$ cat src/rtl/capture_ring_writer.sv
// Circular sample-capture engine: streams 32-bit samples into the s2 port of the
// sample memory with pre-trigger fill, trigger detection and post-trigger count.
module capture_ring_writer #(
    parameter int ADDR_W = 19,
    parameter int DATA_W = 32
) (
    input  logic              clk,
    input  logic              reset,
    input  logic              arm,
    input  logic              abort,
    input  logic [ADDR_W-1:0] start_addr,
    input  logic [ADDR_W-1:0] pre_count,
    input  logic [ADDR_W-1:0] post_count,
    input  logic              trigger,
    input  logic              sample_valid,
    input  logic [DATA_W-1:0] sample_data,
    output logic              sample_ready,
    output logic [ADDR_W-1:0] mem_address,
    output logic [DATA_W-1:0] mem_writedata,
    output logic [3:0]        mem_byteenable,
    output logic              mem_chipselect,
    output logic              mem_write,
    output logic              busy,
    output logic              done,
    output logic              triggered,
    output logic              wrapped,
    output logic [ADDR_W-1:0] trig_addr
);

    localparam logic [2:0] S_IDLE  = 3'd0;
    localparam logic [2:0] S_PRE   = 3'd1;
    localparam logic [2:0] S_ARMED = 3'd2;
    localparam logic [2:0] S_POST  = 3'd3;
    localparam logic [2:0] S_DONE  = 3'd4;

    logic [2:0]        r_state;
    logic [ADDR_W-1:0] r_ptr;
    logic [ADDR_W-1:0] r_pre_cnt;
    logic [ADDR_W-1:0] r_post_cnt;
    logic [ADDR_W-1:0] r_mem_address;
    logic [DATA_W-1:0] r_mem_writedata;
    logic              r_mem_write;
    logic              r_triggered;
    logic              r_wrapped;
    logic [ADDR_W-1:0] r_trig_addr;

    logic w_busy;
    logic w_accept;
    logic w_arm_ok;

    assign w_busy   = (r_state == S_PRE) || (r_state == S_ARMED) || (r_state == S_POST);
    assign w_accept = sample_valid & w_busy;
    assign w_arm_ok = arm & ~abort & ((r_state == S_IDLE) || (r_state == S_DONE));

    assign sample_ready   = w_busy;
    assign busy           = w_busy;
    assign done           = (r_state == S_DONE);
    assign mem_address    = r_mem_address;
    assign mem_writedata  = r_mem_writedata;
    assign mem_byteenable = 4'b1111;
    assign mem_chipselect = r_mem_write;
    assign mem_write      = r_mem_write;
    assign triggered      = r_triggered;
    assign wrapped        = r_wrapped;
    assign trig_addr      = r_trig_addr;

    always_ff @(posedge clk) begin
        if (reset) begin
            r_state         <= S_IDLE;
            r_ptr           <= '0;
            r_pre_cnt       <= '0;
            r_post_cnt      <= '0;
            r_mem_address   <= '0;
            r_mem_writedata <= '0;
            r_mem_write     <= 1'b0;
            r_triggered     <= 1'b0;
            r_wrapped       <= 1'b0;
            r_trig_addr     <= '0;
        end else begin
            // A beat accepted in the abort cycle is still written; only control is dropped.
            r_mem_write <= w_accept;
            if (w_accept) begin
                r_mem_address   <= r_ptr;
                r_mem_writedata <= sample_data;
                r_ptr           <= r_ptr + ADDR_W'(1);
            end

            if (abort) begin
                r_state <= S_IDLE;
            end else if (w_arm_ok) begin
                r_ptr       <= start_addr;
                r_pre_cnt   <= pre_count;
                r_post_cnt  <= post_count;
                r_triggered <= 1'b0;
                r_wrapped   <= 1'b0;
                r_trig_addr <= '0;
                r_state     <= (pre_count == '0) ? S_ARMED : S_PRE;
            end else if (w_accept) begin
                if (r_ptr == '1)
                    r_wrapped <= 1'b1;
                case (r_state)
                    S_PRE: begin
                        r_pre_cnt <= r_pre_cnt - ADDR_W'(1);
                        if (r_pre_cnt == ADDR_W'(1))
                            r_state <= S_ARMED;
                    end
                    S_ARMED: begin
                        if (trigger) begin
                            r_trig_addr <= r_ptr;
                            r_triggered <= 1'b1;
                            r_state     <= (r_post_cnt == '0) ? S_DONE : S_POST;
                        end
                    end
                    S_POST: begin
                        r_post_cnt <= r_post_cnt - ADDR_W'(1);
                        if (r_post_cnt == ADDR_W'(1))
                            r_state <= S_DONE;
                    end
                    default: r_state <= r_state;
                endcase
            end
        end
    end

endmodule

$ cat config.mk
export PLATFORM = asap7
export DESIGN_NAME = capture_ring_writer
export DESIGN_NICKNAME = d
export VERILOG_FILES = /design/src/rtl/capture_ring_writer.sv
export SDC_FILE = /design/constraint.sdc
export NUM_CORES = 1
export LEC_CHECK = 0
export BUFFER_PORTS_ARGS = -buffer_cell BUFx2_ASAP7_75t_R
export CORE_ASPECT_RATIO = 1.25
export CORE_MARGIN = 1.2
export CORE_UTILIZATION = 30
export CORNER = TC
export CTS_BUF_LIST = BUFx16f_ASAP7_75t_R
export CTS_CLUSTER_SIZE = 8
export DETAILED_ROUTE_END_ITERATION = 10
export PLACE_DENSITY_LB_ADDON = 0.25
export SLEW_MARGIN = 25
export SYNTH_ARGS = -nofsm -noshare
export SYNTH_HDL_FRONTEND = slang
export SYNTH_SLANG_ARGS = --single-unit
$ cat constraint.sdc
# times in ps, capacitances in fF
create_clock -name clk -period 380 [get_ports clk]
set_input_delay 38 -clock clk [delete_from_list [all_inputs] [get_ports clk]]
set_output_delay 38 -clock clk [all_outputs]
set_load 1 [all_outputs]
$ cat asap7_excerpts/config.mk
# Some lines of asap7/config.mk
# A value set with ?= is a default, which the design's own settings replace.
export DONT_USE_CELLS          = *x1p*_ASAP7* *xp*_ASAP7*
export DONT_USE_CELLS          += SDF* ICG*
export IO_PLACER_H             ?= M4
export IO_PLACER_V             ?= M5
export PLACE_DENSITY ?= 0.60
export MIN_ROUTING_LAYER       ?= M2
export MIN_CLK_ROUTING_LAYER   ?= M4
export MAX_ROUTING_LAYER       ?= M7
$ cat asap7_excerpts/tech.lef
# Some lines of asap7/lef/asap7_tech_1x_201209.lef
LAYER M1
  TYPE ROUTING ;
  DIRECTION VERTICAL ;
  PITCH 0.036 ;
  WIDTH 0.018 ;
END M1
LAYER M2
  TYPE ROUTING ;
  DIRECTION HORIZONTAL ;
  WIDTH 0.018 ;
  PITCH 0.045 0.036 ;
END M2
LAYER M3
  TYPE ROUTING ;
  DIRECTION VERTICAL ;
  PITCH 0.036 ;
  WIDTH 0.018 ;
END M3
LAYER M4
  TYPE ROUTING ;
  DIRECTION HORIZONTAL ;
  PITCH 0.048 ;
  WIDTH 0.024 ;
END M4
LAYER M5
  TYPE ROUTING ;
  DIRECTION VERTICAL ;
  PITCH 0.048 ;
  WIDTH 0.024 ;
END M5
LAYER M6
  TYPE ROUTING ;
  DIRECTION HORIZONTAL ;
  PITCH 0.064 ;
  WIDTH 0.032 ;
END M6
LAYER M7
  TYPE ROUTING ;
  DIRECTION VERTICAL ;
  PITCH 0.064 ;
  WIDTH 0.032 ;
  TYPE ROUTING ;
  DIRECTION VERTICAL ;
END M7
# Some lines of asap7/lef/asap7sc7p5t_28_R_1x_220121a.lef
SITE asap7sc7p5t
  CLASS CORE ;
  SIZE 0.054 BY 0.270 ;
END asap7sc7p5t
$ cat asap7_excerpts/setRC.tcl
# Some lines of asap7/setRC.tcl
# Resistance in kohm and capacitance in fF, per um of wire. Final timing uses extracted values instead.
set_layer_rc -layer M2 -resistance 4.62311E-02 -capacitance 1.84542E-01
set_layer_rc -layer M3 -resistance 3.63251E-02 -capacitance 1.53955E-01
set_layer_rc -layer M4 -resistance 2.03083E-02 -capacitance 1.89434E-01
set_layer_rc -layer M5 -resistance 1.93005E-02 -capacitance 1.71593E-01
set_layer_rc -layer M6 -resistance 1.18619E-02 -capacitance 1.76146E-01
set_layer_rc -layer M7 -resistance 1.25311E-02 -capacitance 1.47030E-01
set_wire_rc -signal -resistance 3.23151E-02 -capacitance 1.73323E-01
set_wire_rc -clock -resistance 5.13971E-02 -capacitance 1.44549E-01
$ cat asap7_excerpts/cells.lib
/* Parts of the Liberty data used for synthesis and timing (excerpt, values as in the source).
   Cells: for some kinds of gate, the type with the most instances after synthesis of the first run.
   It also covers part of the worst setup path after synthesis of the first run. Some of that path's
   arcs have their delay table, in full. Further tables are examples, with their first few index
   points only. Units and nominal conditions, the same in each file, are given once. Everything else
   is left out. */
/* asap7/lib/NLDM/asap7sc7p5t_AO_RVT_TT_nldm_211120.lib.gz */
library (asap7sc7p5t_AO_RVT_TT_nldm_211120) {
  delay_model : table_lookup;
  capacitive_load_unit (1,ff);
  leakage_power_unit : "1pW";
  time_unit : "1ps";
  voltage_unit : "1V";
  input_threshold_pct_fall : 50;
  input_threshold_pct_rise : 50;
  nom_temperature : 25;
  nom_voltage : 0.7;
  output_threshold_pct_fall : 50;
  output_threshold_pct_rise : 50;
  slew_lower_threshold_pct_fall : 10;
  slew_lower_threshold_pct_rise : 10;
  slew_upper_threshold_pct_fall : 90;
  slew_upper_threshold_pct_rise : 90;
  operating_conditions (PVT_0P7V_25C) {
    process : 1;
    temperature : 25;
    voltage : 0.7;
  }
  lu_table_template (delay_template_7x7_x1) {
    variable_1 : input_net_transition;
    variable_2 : total_output_net_capacitance;
  }
  cell (AOI211x1_ASAP7_75t_R) {
    area : 0.17496;
    pin (Y) {
      direction : output;
      function : "(!A1 * !B * !C) + (!A2 * !B * !C)";
      max_capacitance : 46.08;
      timing () {
        related_pin : "A2";
        timing_sense : negative_unate;
        timing_type : combinational;
        cell_rise (delay_template_7x7_x1) {
          index_1 ("5, 10, 20, 40, 80, 160, 320");
          index_2 ("0.72, 1.44, 2.88, 5.76, 11.52, 23.04, 46.08");
          values ( \
            "13.2677, 17.5297, 25.923, 42.5993, 75.8704, 142.375, 275.38", \
            "14.4455, 18.7541, 27.1934, 43.895, 77.1908, 143.707, 276.725", \
            "16.4811, 20.8567, 29.3555, 46.1201, 79.4515, 145.955, 278.967", \
            "19.1619, 24.1677, 33.2664, 50.1145, 83.4904, 150.033, 282.976", \
            "22.8174, 28.764, 39.1324, 57.5489, 91.172, 157.531, 290.833", \
            "27.2067, 34.8141, 47.5876, 68.7963, 106.012, 173.239, 306.543", \
            "31.5892, 41.7852, 58.3029, 84.727, 128.055, 203.38, 338.349" \
          );
        }
      }
    }
    pin (A1) {
      direction : input;
      capacitance : 0.821352;
    }
    pin (A2) {
      direction : input;
      capacitance : 0.905058;
    }
    pin (B) {
      direction : input;
      capacitance : 0.880672;
    }
    pin (C) {
      direction : input;
      capacitance : 0.96419;
    }
  }
}
/* asap7/lib/NLDM/asap7sc7p5t_INVBUF_RVT_TT_nldm_220122.lib.gz */
library (asap7sc7p5t_INVBUF_RVT_TT_nldm_211120) {
  cell (BUFx2_ASAP7_75t_R) {
    area : 0.0729;
    leakage_power () {
      value : 136.426;
    }
    pin (Y) {
      direction : output;
      function : "A";
      max_capacitance : 92.16;
    }
    pin (A) {
      direction : input;
      capacitance : 0.534279;
    }
  }
  cell (INVx1_ASAP7_75t_R) {
    area : 0.04374;
    leakage_power () {
      value : 51.1588;
    }
    pin (Y) {
      direction : output;
      function : "!A";
      max_capacitance : 46.08;
    }
    pin (A) {
      direction : input;
      capacitance : 0.619928;
    }
  }
}
/* asap7/lib/NLDM/asap7sc7p5t_OA_RVT_TT_nldm_211120.lib.gz */
library (asap7sc7p5t_OA_RVT_TT_nldm_211120) {
  cell (OA21x2_ASAP7_75t_R) {
    area : 0.10206;
    leakage_power () {
      value : 177.822;
    }
    pin (Y) {
      direction : output;
      function : "(A1 * B) + (A2 * B)";
      max_capacitance : 92.16;
    }
    pin (A1) {
      direction : input;
      capacitance : 0.554684;
    }
    pin (A2) {
      direction : input;
      capacitance : 0.584891;
    }
    pin (B) {
      direction : input;
      capacitance : 0.572654;
    }
  }
}
/* asap7/lib/NLDM/asap7sc7p5t_SEQ_RVT_TT_nldm_220123.lib */
library (asap7sc7p5t_SEQ_RVT_TT_nldm_220123) {
  lu_table_template (delay_template_7x7) {
    variable_1 : input_net_transition;
    variable_2 : total_output_net_capacitance;
  }
  power_lut_template (passive_power_template_7x1) {
    variable_1 : input_transition_time;
  }
  cell (DFFHQNx1_ASAP7_75t_R) {
    area : 0.2916;
    leakage_power () {
      value : 229.737;
    }
    pin (QN) {
      direction : output;
      function : "IQN";
      max_capacitance : 46.08;
      timing () {
        related_pin : "CLK";
        timing_sense : non_unate;
        timing_type : rising_edge;
        cell_fall (delay_template_7x7) {
          index_1 ("5, 10, 20, 40, 80, 160, 320");
          index_2 ("0.72, 1.44, 2.88, 5.76, 11.52, 23.04, 46.08");
          values ( \
            "45.3965, 50.6291, 58.9449, 71.3712, 92.0028, 130.155, 205.035", \
            "47.1353, 52.3665, 60.6831, 73.1098, 93.7363, 131.906, 206.78", \
            "50.4067, 55.6394, 63.9543, 76.3841, 97.0178, 135.181, 210.049", \
            "56.0443, 61.2689, 69.5821, 82.014, 102.663, 140.816, 215.688", \
            "63.7522, 69.0054, 77.3232, 89.7627, 110.403, 148.556, 223.446", \
            "74.2208, 79.4393, 87.7537, 100.194, 120.85, 159.017, 233.905", \
            "88.24, 93.4425, 101.744, 114.199, 134.848, 173.039, 247.907" \
          );
        }
      }
    }
    pin (CLK) {
      direction : input;
      capacitance : 0.474736;
      internal_power () {
        when : "(!D * !QN)";
        fall_power (passive_power_template_7x1) {
          index_1 ("5, 10, 20");
          values ( \
            "0.573837, 0.570405, 0.564506" \
          );
        }
      }
    }
    pin (D) {
      direction : input;
      capacitance : 0.558822;
    }
    ff (IQN,IQNN) {
      clocked_on : "CLK";
      next_state : "!D";
    }
  }
}
/* asap7/lib/NLDM/asap7sc7p5t_SIMPLE_RVT_TT_nldm_211120.lib.gz */
library (asap7sc7p5t_SIMPLE_RVT_TT_nldm_211120) {
  lu_table_template (delay_template_7x7_x1) {
    variable_1 : input_net_transition;
    variable_2 : total_output_net_capacitance;
  }
  cell (AND2x2_ASAP7_75t_R) {
    area : 0.08748;
    leakage_power () {
      value : 149.786;
    }
    pin (Y) {
      direction : output;
      function : "(A * B)";
      max_capacitance : 92.16;
    }
    pin (A) {
      direction : input;
      capacitance : 0.483326;
    }
    pin (B) {
      direction : input;
      capacitance : 0.526322;
    }
  }
  cell (OR3x2_ASAP7_75t_R) {
    area : 0.10206;
    pin (Y) {
      direction : output;
      function : "(A) + (B) + (C)";
      max_capacitance : 92.16;
      timing () {
        related_pin : "A";
        timing_sense : positive_unate;
        timing_type : combinational;
        cell_fall (delay_template_7x7_x1) {
          index_1 ("5, 10, 20, 40, 80, 160, 320");
          index_2 ("1.44, 2.88, 5.76, 11.52, 23.04, 46.08, 92.16");
          values ( \
            "32.7039, 36.8597, 43.4766, 54.4898, 74.2525, 112.086, 187.126", \
            "33.7631, 37.9103, 44.5326, 55.5677, 75.3461, 113.181, 188.191", \
            "36.3587, 40.5017, 47.1283, 58.1856, 77.9579, 115.821, 190.845", \
            "42.4764, 46.6006, 53.2146, 64.2504, 84.0302, 121.874, 196.896", \
            "52.5045, 56.7362, 63.5344, 74.794, 94.5942, 132.389, 207.349", \
            "66.9713, 71.4375, 78.422, 89.8172, 109.93, 147.933, 222.669", \
            "87.2224, 92.1889, 99.6189, 111.441, 131.646, 169.746, 245.161" \
          );
        }
      }
    }
    pin (A) {
      direction : input;
      capacitance : 0.59146;
    }
    pin (B) {
      direction : input;
      capacitance : 0.551112;
    }
    pin (C) {
      direction : input;
      capacitance : 0.58047;
    }
  }
}
* After elaboration in Yosys (flattened, before gate mapping)
Cells that the tools add are included.
Word-level totals: word-level logic and storage cells 74, bits of input ports 95, bits in registers 133
Operators by class: equal/unequal tests 10, bitwise gates (word level) 4, muxes and demuxes 28, reduce and logical (&&, ||, !) cells 19, $add $sub $neg 3
Operators by type and width (number):
- two-way mux 19 bit | 13
- equality test 19 x 1 -> 1 bit (second input constant) | 2
- logical NOT 19 bit | 2
- subtractor 19 x 1 -> 19 bit (second input constant) | 2
- adder 19 x 1 -> 19 bit (second input constant) | 1
- equality test 19 bit (second input constant) | 1
- two-way mux 3 bit | 6
- nonzero test 2 bit | 6
- one-hot mux 3 bit (3 select lines) | 1
- AND reduction 3 bit | 3
- two-way mux 1 bit | 7
- equality test 3 x 2 -> 1 bit (second input constant) | 2
- != test 3 x 2 -> 1 bit (second input constant) | 2
- AND reduction 5 bit | 1
- AND reduction 4 bit | 1
- nonzero test 4 bit | 1
- bitwise AND 1 bit | 3
- equality test 3 x 1 -> 1 bit (second input constant) | 1
- equality test 3 bit (second input constant) | 1
- logical NOT 3 bit | 1
- logical OR 1 bit | 3
- != test 3 bit (second input constant) | 1
- two-way mux 2 bit | 1
- OR reduction 2 bit | 1
- inverter 1 bit | 1

* Logic depth before layout (Yosys ltp)
Gate-level depths: netlist of the first run.
depth after elaboration 7, depth in mapped cells 8

* Worst setup path after synthesis of the first run
OpenSTA, ideal clock, no wires.
path kind register to register, start register r_ptr[1], end register r_wrapped, in the netlist wrapped, library setup time 20.7 ps, slack 56.3 ps, required time 359.3 ps, arrival 303.0 ps, stages on the path, launching flop included 7, path through DFFHQNx1 -> OR4x2 -> OR5x1 -> BUFx6f -> OR3x2 -> OR5x1 -> AOI211x1
On the way: longest elaborated chain between the ends 3
Ends and longest elaborated chain:
- start, declared | line 37 | logic [ADDR_W-1:0] r_ptr;
- start signal, assigned | line 85 | r_ptr <= r_ptr + ADDR_W'(1);
- start signal, assigned | line 91 | r_ptr <= start_addr;
- equality test 19 bit | line 99 | if (r_ptr == '1)
- nonzero test 2 bit (no line)
- AND reduction 3 bit (no line)
- end signal, assigned | line 77 | r_wrapped <= 1'b0;
- end signal, assigned | line 95 | r_wrapped <= 1'b0;
- end signal, assigned | line 100 | r_wrapped <= 1'b1;
- end, declared | line 44 | logic r_wrapped;
Every way passes these cells. A chain may end at the register's enable or synchronous reset.

* Worst setup path in the final report of the first run
start register r_ptr[2], end register r_wrapped, in the netlist wrapped
The elaborated chain is that of the path after synthesis.

* Cells and area after synthesis of the first run, for the excerpt's cell types
Cells by type:
- DFFHQNx1 | number 133, area 38.783 µm²
- INVx1 | number 101, area 4.418 µm²
- AND2x2 | number 62, area 5.424 µm²
- OA21x2 | number 57, area 5.817 µm²
- BUFx2 | number 57, area 4.155 µm²
- AOI211x1 | number 6, area 1.050 µm²
- OR3x2 | number 1, area 0.102 µm²
- types not in the excerpt (22) | number 368, area 37.981 µm²
- total | number 785, area 97.730 µm²

* Cell delays on the worst setup path before layout of the first run
OpenSTA, ideal clock, no wires.
Launch: path kind register to register, clock arrival at the launching flip-flop 0.0 ps
Arcs:
- DFFHQNx1 | timing arc CLK to QN, transitions rise to fall, input slew 0.0 ps, fanout 6, output load 4.81 fF, cell delay 65.6 ps
- OR4x2 | timing arc B to Y, transitions fall to fall, input slew 47.2 ps, fanout 4, output load 2.69 fF, cell delay 56.7 ps
- OR5x1 | timing arc E to Y, transitions fall to fall, input slew 22.1 ps, fanout 1, output load 1.20 fF, cell delay 51.8 ps
- BUFx6f | timing arc A to Y, transitions fall to fall, input slew 20.1 ps, fanout 7, output load 6.33 fF, cell delay 23.9 ps
- OR3x2 | timing arc A to Y, transitions fall to fall, input slew 12.0 ps, fanout 5, output load 3.61 fF, cell delay 40.1 ps
- OR5x1 | timing arc E to Y, transitions fall to fall, input slew 22.1 ps, fanout 1, output load 0.91 fF, cell delay 49.9 ps
- AOI211x1 | timing arc A2 to Y, transitions fall to rise, input slew 17.9 ps, fanout 1, output load 0.56 fF, cell delay 15.1 ps
End of the path: arrival 303.0 ps, required time 359.3 ps, slack 56.3 ps

==> reports/summary.txt, run 1 <==
Synth top area share - 39.68%
Area after DPL - 111.8 um^2
Starting density of the core - 30.40%
Peak supply drop - 4.301 mV
#FFs+latches synth - 133
Kind of critical path - register to register
Die width - 18.54 um
Status - completed
Max cap viols - 0
RSZ-0062 raised after global routing - no
Row count - 74
Switch share - 24.77%
# diodes - 0
Syn Area/Cell - 0.1245 um^2
Library cells used by synthesis - 29
Root Driver - BUFx16f
Req. time, crit path - 422 ps
Power density over cell area - 10090 nW/um^2
Worst min path class - input pin to register
Layout Utilization - 37.05%
Antenna Nets Post-Route - 0
Final Worst Setup Slack - 47.96 ps
Crit share post-route - 87.38%
Filler cells - 1635
Least-Margin Pin Slew - 186.7 ps
Highest clock rate - 3.012 GHz
DRT Wirelength - 2352 um
Total congestion overflow - 0
Worst-case clock buffer depth - 2
Crit. End Element - register
Number of global-route vias before repair - 6757
Switching pwr - 297.6 uW
Post-synthesis compound-gate area fraction - 21.56%
Async set-or-reset flop fraction in the synthesized netlist - 0%
Nets - 1031
Number of DRC markers after the initial detailed-route iteration - 106
Flop pwr share - 38.9%
Count of clock tree sinks - 133
Final slew viol count - 0
P_int - 904.0 uW
Global-route wire length before repair - 3553 um
Combinational power share - 13.5%
# setup viols final - 0
Vias per inst - 6.508
Final hold vios - 0
CTS buffer count - 17
Buffers on Ports - 171
Setup TNS - 0 ps
CTS tree - done
Leak Pwr - 119.0 nW
Most frequent cell after synthesis - DFFHQNx1
Setup Skew - 9.804 ps
Xor-xnor portion of the synthesized cell area - 4.267%
Cell count of the worst reg-to-reg path - 5
Placeable Area - 321.5 um^2
FF-to-FF Start - r_ptr[2]
Area of the mapped netlist - 97.73 um^2
Detail Placement HPWL - 1664 um
Crit path DAT - 374 ps
Startpoint Class - register
Post-synthesis simple-gate area fraction - 25.53%
Routed WL per cell - 2.146 um
Worst slew margin - 41.66%
Final Cell Area - 119.1 um^2
Clk pwr share - 47.6%
Synth top cells by count - 133 x DFFHQNx1, 101 x INVx1, 62 x AND2x2
Die area - 418.7 um^2
Total GRT Usage - 6.716%
Ports - 176
Synth top area cells - DFFHQNx1 40%, OA21x2 6.0%, OA211x2 5.8%, AND2x2 5.5%, INVx1 4.5%
CTS H-tree lvls - 4
# DRC - 0
Hold Path Stages - 3
Area growth syn-to-layout - 21.90%
Share of cells above drive strength 1 - 48.00%
Postcts setup bufs - 0
Worst Hold Launch - pre_count[3]
Clk pin slew, worst setup/hold paths - 12 ps
Ys flop type - DFFHQNx1
Cells after synthesis - 785
Worst-Skew Late Latency - 64 ps
Syn. warnings - 1
Flop-to-flop setup slack - 48 ps
Top cell type by total area after synthesis - DFFHQNx1
DR vias - 7133
Tmin final - 332.0 ps
Crit-path max FO - 7
GPL Wtd Cong - 0.5004
Drt first pass iters - 4
Main combinational cell family by area after synthesis - simple AND/OR/NAND/NOR gates
Largest net degree at the start of global routing - 66
Adder-Cell Fraction of Synth Area - 0%
Sequential area share after synthesis - 39.68%
Crit path from - r_ptr[2]
Dpl ws - 52.58 ps
Die height - 22.58 um
[worst max-delay path: stages (launching register included)]
cell	delay, ps
DFFHQNx1	56
OR4x2	55
OR5x1	79
OR3x2	56
OR5x1	52
AOI211x1	16
[cell usage in the layout (no fill, tap or decap), drive strengths merged, types with 30 or more instances in the layout]
| master | count |
|---|---|
| BUF | 207 |
| DFFHQN | 133 |
| INV | 112 |
| AND2 | 62 |
| OA21 | 57 |
| OA211 | 49 |
| AO21 | 42 |
| NOR2 | 39 |
| OR2 | 39 |
| NAND2 | 30 |
[registers in the layout (all words and copies together) (netlist names)]
register / cells
mem_writedata: 32
trig_addr: 19
mem_chipselect: 1
mem_address: 19
r_state: 3
r_post_cnt: 19
r_ptr: 19
r_pre_cnt: 19
triggered: 1
wrapped: 1
[cell families after synthesis]
family,Yosys count
buffers and inverters,159
XOR/XNOR,26
other,1
flip-flops,133
AND/OR/NAND/NOR,271
AO/OA/AOI/OAI,195
[what timing repair did]
action                                 CTS  global route
hold buffers                             2             0
endpoints found under the hold margin    2             0
gates resized for setup                  0             0
[power groups by stage]
stage	clock, mW	combinational, mW	sequential, mW
after floorplan	0	0.124	0.475
after global placement	0	0.163	0.478
after detailed placement	0	0.164	0.478
after CTS	0.581	0.164	0.468
after global routing	0.594	0.172	0.468
final	0.572	0.162	0.468
[stage by stage]
step	std cells	total power [mW]	hold slack, ps
after floorplan	788	0.5990	47.03
after detailed placement	1063	0.6416	59.29
after global placement	1063	0.6415	59.87
after CTS	1096	1.213	1.830
after global routing	1096	1.234	3.687
final	1096	1.202	5.055
[layer usage]
| layer | global-route usage, % | routed length, um |
|---|---|---|
| M4 | 2.354 | 154 |
| M6 | 0 | 0 |
| M7 | 0 | 0 |
| M5 | 2.633 | 124 |
| M2 | 14.34 | 956 |
| M3 | 13.45 | 1116 |
[area by class of cell]
| type | count | area (um^2) | share of cell area [%] |
|---|---|---|---|
| multi-input combinational | 492 | 50.18 | 42.12 |
| sequential | 133 | 38.78 | 32.55 |
| timing repair buffer | 187 | 14.01 | 11.76 |
| clock buffer | 20 | 6.415 | 5.385 |
| inverter | 101 | 4.432 | 3.720 |
| tap | 148 | 4.316 | 3.623 |
| clock inverter | 11 | 0.8165 | 0.6854 |
| tie | 4 | 0.1750 | 0.1469 |
[path summary, 6_finish.rpt]
path / to
hold / removal: r_pre_cnt[3]
setup / recovery: wrapped
setup reg to reg: wrapped
hold reg to reg: mem_address[15]
(Power assumes the default switching activity.)
==> inputs of run 2 (changes only) <==
--- a/config.mk
+++ b/config.mk
@@ -5,6 +5,7 @@
 export SDC_FILE = /design/constraint.sdc
 export NUM_CORES = 1
 export LEC_CHECK = 0
+export ABC_AREA = 1
 export BUFFER_PORTS_ARGS = -buffer_cell BUFx2_ASAP7_75t_R
 export CORE_ASPECT_RATIO = 1.25
 export CORE_MARGIN = 1.2
==> run 2 against run 1 <==
Compared with the run above: utilization grew 0.58 points; largest cell class unchanged; wire length grew 13%; final cell count grew 18%; clock skew shrank 3.1 ps.
==> reports/summary.txt, run 2 <==
Status - completed
Antenna Nets Post-Route - 0 (unchanged)
Worst Hold Launch - post_count[8]
Share of cells above drive strength 1 - 40.09% (-7.9 points)
Routed WL per cell - 2.057 um (-4.2%)
Req. time, crit path - 428 ps (+6 ps)
Cells after synthesis - 920 (+17%)
CTS tree - done
Row count - 78 (+5.4%)
Crit path from - r_state[1]
Layout Utilization - 37.64% (+0.58 points)
Vias per inst - 6.367 (-2.2%)
Crit share post-route - 92.66% (+5.3 points)
Starting density of the core - 30.44% (+0.041 points)
Synth top area cells - DFFHQNx1 36%, OA21x2 12%, NOR2x1 7.2%, AOI21x1 6.2%, NAND2x1 6.0%
Synth top cells by count - 145 x INVx1, 133 x DFFHQNx1, 124 x OA21x2
Leak Pwr - 128.9 nW (+8.2%)
Max cap viols - 0 (unchanged)
Buffers on Ports - 171 (unchanged)
Worst slew margin - 51.54% (+9.9 points)
Hold_ws - 3.158 ps (-1.897 ps)
Area growth syn-to-layout - 23.66%
Highest clock rate - 2.840 GHz (-5.7%)
Area of the mapped netlist - 108.3 um^2 (+11%)
Async set-or-reset flop fraction in the synthesized netlist - 0% (unchanged)
Crit-path max FO - 9 (+2)
Ys flop type - DFFHQNx1
CTS H-tree lvls - 4 (unchanged)
FF-to-FF Start - r_state[1]
Crit. End Element - register
Largest net degree at the start of global routing - 63 (-4.5%)
Root Driver - BUFx16f
Total chip power - 1.285 mW (+6.9%)
Finished Layout Cells - 1291 (+18%)
Ports - 176 (unchanged)
# diodes - 0 (unchanged)
Kind of critical path - register to register
Commonest non-fill, non-tap cell in the layout - BUFx2
Die height - 23.65 um (+4.7%)
Setup Skew - 6.718 ps (-3.086 ps)
Top cell type by total area after synthesis - DFFHQNx1
Final Worst Setup Slack - 27.88 ps (-20.08 ps)
Max FFs per register - 32 (unchanged)
Worst min path class - input pin to register
Syn Area/Cell - 0.1178 um^2 (-5.4%)
Die area - 458.7 um^2 (+9.5%)
Drt first pass iters - 4 (unchanged)
Worst-case clock buffer depth - 2 (unchanged)
Detail Placement HPWL - 2002 um (+20%)
Final Cell Area - 134.0 um^2 (+12%)
Count of clock tree sinks - 133 (unchanged)
DR vias - 8220 (+15%)
Least-Margin Pin Slew - 155.1 ps (-31.61 ps)
#FFs+latches synth - 133 (unchanged)
Global-route wire length before repair - 4122 um (+16%)
Dpl ws - 10.86 ps (-41.72 ps)
Crit path DAT - 400 ps (+26 ps)
Tmin final - 352.1 ps (+20.08 ps)
Placeable Area - 356.0 um^2 (+11%)
Final hold vios - 0 (unchanged)
Synth top area share - 35.80% (-3.9 points)
Sequential area share after synthesis - 35.80% (-3.9 points)
Worst-Skew Late Latency - 62 ps (about the same)
Area after DPL - 123.7 um^2 (+11%)
Power density over cell area - 9592 nW/um^2 (-4.9%)
Number of DRC markers after the initial detailed-route iteration - 109 (+2.8%)
GPL Wtd Cong - 0.5435 (+8.6%)
Most frequent cell after synthesis - INVx1
DRT Wirelength - 2655 um (+13%)
Peak supply drop - 5.041 mV (+17%)
Final slew viol count - 0 (unchanged)
Total GRT Usage - 7.024% (+0.31 points)
# setup viols final - 0 (unchanged)
Syn. warnings - 1 (unchanged)
CTS buffer count - 17 (unchanged)
RSZ-0062 raised after global routing - no
Total congestion overflow - 0 (unchanged)
Clk pin slew, worst setup/hold paths - 16 ps (+4 ps)
Nets - 1217 (+18%)
Die width - 19.40 um (+4.6%)
Startpoint Class - register
Placed cells - 1218 (+15%)
Setup TNS - 0 ps (unchanged)
Most frequent cells in the layout - 208 x BUFx2, 144 x INVx1, 133 x DFFHQNx1
# DRC - 0 (unchanged)
Number of global-route vias before repair - 7986 (+18%)
Library cells used by synthesis - 30 (+3.4%)
[run 2: cell count changes after synthesis, sizes merged, moves of 16 or more]
| cell | previous run | this run |
|---|---|---|
| OA211 | 49 | 4 |
| OAI21 | 5 | 39 |
| OA21 | 57 | 124 |
| AO21 | 42 | 60 |
| XNOR2 | 24 | 1 |
| AOI21 | 17 | 58 |
| NAND2 | 30 | 74 |
| OR2 | 39 | 2 |
| INV | 101 | 148 |
| NOR2 | 39 | 92 |
| AO32 | 18 | 2 |
[run 2: final cells by class]
type	instances	area (um^2)
clock inverter	13	1.166
timing repair buffer	230	17.38
sequential	133	38.78
tie	4	0.1750
inverter	148	6.546
multi-input combinational	588	59.28
tap	156	4.549
fill	1802	222.0
clock buffer	19	6.094
[run 2: kinds of logic (layout without fill, tap and decap cells)]
family | after synthesis | count (layout) | share of synthesized area, %
and+or+nand+nor | 272 | 272 | 23.07
buffers and inverters | 198 | 410 | 9.447
xor gates and xnor gates | 6 | 6 | 0.8882
AOI/OAI and AO/OA | 310 | 310 | 30.76
other | 1 | 4 | 0.04037
DFF | 133 | 133 | 35.80
[run 2: repair_timing]
item / 4_1_cts / 5_1_grt
gates resized for setup: 0 / 0
setup buffers: 0 / 4
hold buffers: 37 / 0
endpoints found under the setup margin: 0 / 2
hold endpoints to repair: 37 / 0
[run 2: critical path: stages (launching register included)]
cell and delay, ps:
DFFHQNx1 67, NAND2x1 29, NOR2x1 39, OAI21x1 56
NOR2x2 43, NOR2x2 22, BUFx3 34, NOR2x1 20
OAI21x1 11, AOI21x1 10
[run 2: routing by layer]
layer  routed length, um  GRT usage [%]  vias up  share of wire (%)
M7                     0              0        -                  0
M6                     0              0        0                  0
M5                   118          2.368        0                4.4
M4                   166          2.199      101                6.3
M3                  1319          14.65      367                 50
M2                  1051          14.89     4375                 40
M1                     -              -     3377                  -
[run 2: where the power goes]
part	internal (mW)	leakage, nW	switching [mW]
clock	0.358	11.1	0.217
combinational	0.110	88.4	0.135
sequential	0.450	29.4	0.0144
total	0.919	129	0.366
[run 2: worst paths after layout]
kind              endpoint  cells past startpoint  slack (ps)
max reg2reg  r_pre_cnt[17]                      9          28
min reg2reg        wrapped                      1          54
min          r_post_cnt[8]                      3           3
max          r_pre_cnt[17]                      9          28
==> inputs of run 3 (changes only) <==
--- a/config.mk
+++ b/config.mk
@@ -14,7 +14,6 @@
 export CTS_BUF_LIST = BUFx16f_ASAP7_75t_R
 export CTS_CLUSTER_SIZE = 8
 export DETAILED_ROUTE_END_ITERATION = 10
-export PLACE_DENSITY_LB_ADDON = 0.25
 export SLEW_MARGIN = 25
 export SYNTH_ARGS = -nofsm -noshare
 export SYNTH_HDL_FRONTEND = slang
==> run 3 against run 2 <==
Compared with the run above: combinational power about the same; setup slack gained 12 ps; clock power increased by 7.8%; register-to-register slack improved by 12 ps; flip-flop and latch count unchanged; clock skew down 0.23 ps; critical endpoint is now r_pre_cnt[0].
==> reports/summary.txt, run 3 (synthesized netlist as in run 2, its figures left out) <==
Resized cells post-CTS - 0 (unchanged)
Highest clock rate - 2.942 GHz (+3.6%)
WP depth - 8 (-1)
Largest net degree at the start of global routing - 61 (-3.2%)
Peak supply drop - 4.667 mV (-7.4%)
Commonest non-fill, non-tap cell in the layout - BUFx2
CP max stage cell - DFFHQNx1
Routed WL per cell - 2.083 um (+1.3%)
# DRC - 0 (unchanged)
DRT Wirelength - 2691 um (+1.4%)
Share of cells above drive strength 1 - 40.23% (+0.14 points)
Family with the most delay on the worst path - simple AND/OR/NAND/NOR gates
P_int - 943.8 uW (+2.7%)
Critical path's most frequent cell - NOR2x2
M4 routed WL - 190 um (+14%)
Most frequent cells in the layout - 208 x BUFx2, 143 x INVx1, 133 x DFFHQNx1
Number of DRC markers after the initial detailed-route iteration - 141 (+29%)
Worst-case clock buffer depth - 2 (unchanged)
Status - completed
Final hold vios - 0 (unchanged)
Slowest stage delay, CP - 68 ps (about the same)
CP Cell Sequence - NAND2x1 -> NOR2x1 -> OAI21x1 -> NOR2x2 -> NOR2x2 -> INVx2 -> AOI21x1 -> OA21x2
Crit. End Element - register
# setup viols final - 0 (unchanged)
Count of clock tree sinks - 133 (unchanged)
Req. time, crit path - 427 ps (about the same)
Switch share - 29.10% (+0.61 points)
Setup TNS - 0 ps (unchanged)
Root Driver - BUFx16f
Nets - 1218 (+0.082%)
Detail Placement HPWL - 2027 um (+1.3%)
Clk pwr share - 46.6% (+1.9 points)
M3 Wirelength - 1342 um (+1.7%)
Layout Utilization - 38.12% (+0.48 points)
Worst-Skew Late Latency - 63 ps (about the same)
# diodes - 0 (unchanged)
Total congestion overflow - 0 (unchanged)
Max cap viols - 0 (unchanged)
Flop pwr share - 34.9% (-1.3 points)
Cell count of the worst reg-to-reg path - 8 (-1)
Total chip power - 1.331 mW (+3.6%)
Die height - 23.65 um (unchanged)
FF-to-FF Start - r_state[1]
CTS H-tree lvls - 4 (unchanged)
Crit path from - r_state[1]
Least-Margin Pin Slew - 142.3 ps (-12.79 ps)
Vias per inst - 6.517 (+2.4%)
Crit path capture - r_pre_cnt[0]
Buffers on Ports - 171 (unchanged)
Die area - 458.7 um^2 (unchanged)
CTS buffer count - 17 (unchanged)
FF-to-FF End - r_pre_cnt[0]
Final Cell Area - 135.7 um^2 (+1.3%)
Flop-to-flop setup slack - 40 ps (+12 ps)
Kind of critical path - register to register
CTS tree - done
Setup Skew - 6.483 ps (-0.2350 ps)
Worst slew margin - 55.54% (+4.0 points)
Leak Pwr - 130.0 nW (+0.86%)
DR vias - 8420 (+2.4%)
Power density over cell area - 9812 nW/um^2 (+2.3%)
Ports - 176 (unchanged)
Max FFs per register - 32 (unchanged)
Worst min path class - input pin to register
Combinational power share - 18.5% (-0.6 points)
Area after DPL - 124.1 um^2 (+0.37%)
RSZ-0062 raised after global routing - no
Drt first pass iters - 4 (unchanged)
Starting density of the core - 30.44% (unchanged)
Hold_ws - 1.711 ps (-1.447 ps)
Post-CTS Hold Buffers - 37 (unchanged)
Crit share post-route - 89.46% (-3.2 points)
GPL Wtd Cong - 0.5635 (+3.7%)
Crit path buf inv count - 1 (unchanged)
Switching pwr - 387.5 uW (+5.8%)
Placeable Area - 356.0 um^2 (unchanged)
Final slew viol count - 0 (unchanged)
WL M2 - 1038 um (-1.2%)
Postcts setup bufs - 0 (unchanged)
Number of global-route vias before repair - 8033 (+0.59%)
Area growth syn-to-layout - 25.25%
Die width - 19.40 um (unchanged)
Global-route wire length before repair - 4203 um (+2.0%)
Startpoint Class - register
Total GRT Usage - 7.148% (+0.12 points)
Crit-path max FO - 9 (unchanged)
Crit path DAT - 387 ps (-12 ps)
Antenna Nets Post-Route - 0 (unchanged)
Clk pin slew, worst setup/hold paths - 14 ps (-2 ps)
Row count - 78 (unchanged)
Tmin final - 339.9 ps (-12.19 ps)
[run 3: cell count changes in the layout (fill, tap and decap cells not counted), sizes merged]
cell,change
BUF,+2
CKINVDC,+5
INV,-6
[run 3: tightest hold or removal path: cells and delay by family]
kind | cells | cell delay [ps]
AOI/OAI and AO/OA | 2 | 21
buffers and inverters | 1 | 16
[run 3: final cells by class]
type | count | area [um^2]
Timing Repair Buffer | 231 | 17.47
Tie cell | 4 | 0.1750
Clock inverter | 12 | 2.464
Clock buffer | 20 | 6.415
Fill cell | 1778 | 220.3
Multi-Input combinational cell | 588 | 59.28
Inverter | 148 | 6.561
Tap cell | 156 | 4.549
Sequential cell | 133 | 38.78
[run 3: worst min-delay path by stage]
stage,from,to,slack [ps],cells after the start
floorplan,pre_count[6],r_pre_cnt[6],45,2
global placement,wrapped,wrapped,54,1
detailed placement,wrapped,wrapped,54,1
CTS,start_addr[14],r_ptr[14],0.02,3
global route,start_addr[14],r_ptr[14],2,3
finish,start_addr[14],r_ptr[14],2,3
[run 3: power by group through the flow]
stage / sequential (mW) / combinational [mW] / clock [mW]
6_report: 0.465 / 0.246 / 0.620
5_1_grt: 0.465 / 0.261 / 0.642
4_1_cts: 0.465 / 0.249 / 0.628
3_5_place_dp: 0.476 / 0.241 / 0
3_3_place_gp: 0.476 / 0.241 / 0
2_1_floorplan: 0.474 / 0.190 / 0
[run 3: stage by stage]
step | setup slack, ps | std cells
CTS | 40.52 | 1292
global placement | 41.23 | 1223
detailed placement | 36.55 | 1223
global route | 27.18 | 1292
floorplan | 48.66 | 923
finish | 40.06 | 1292
[run 3: routing by layer]
metal / share of wire, % / up-vias / global-route usage (%)
M1: - / 3379 / -
M2: 39 / 4506 / 14.91
M3: 50 / 423 / 14.87
M4: 7.1 / 110 / 2.400
M5: 4.4 / 2 / 2.587
M6: 0 / 0 / 0
M7: 0 / - / 0
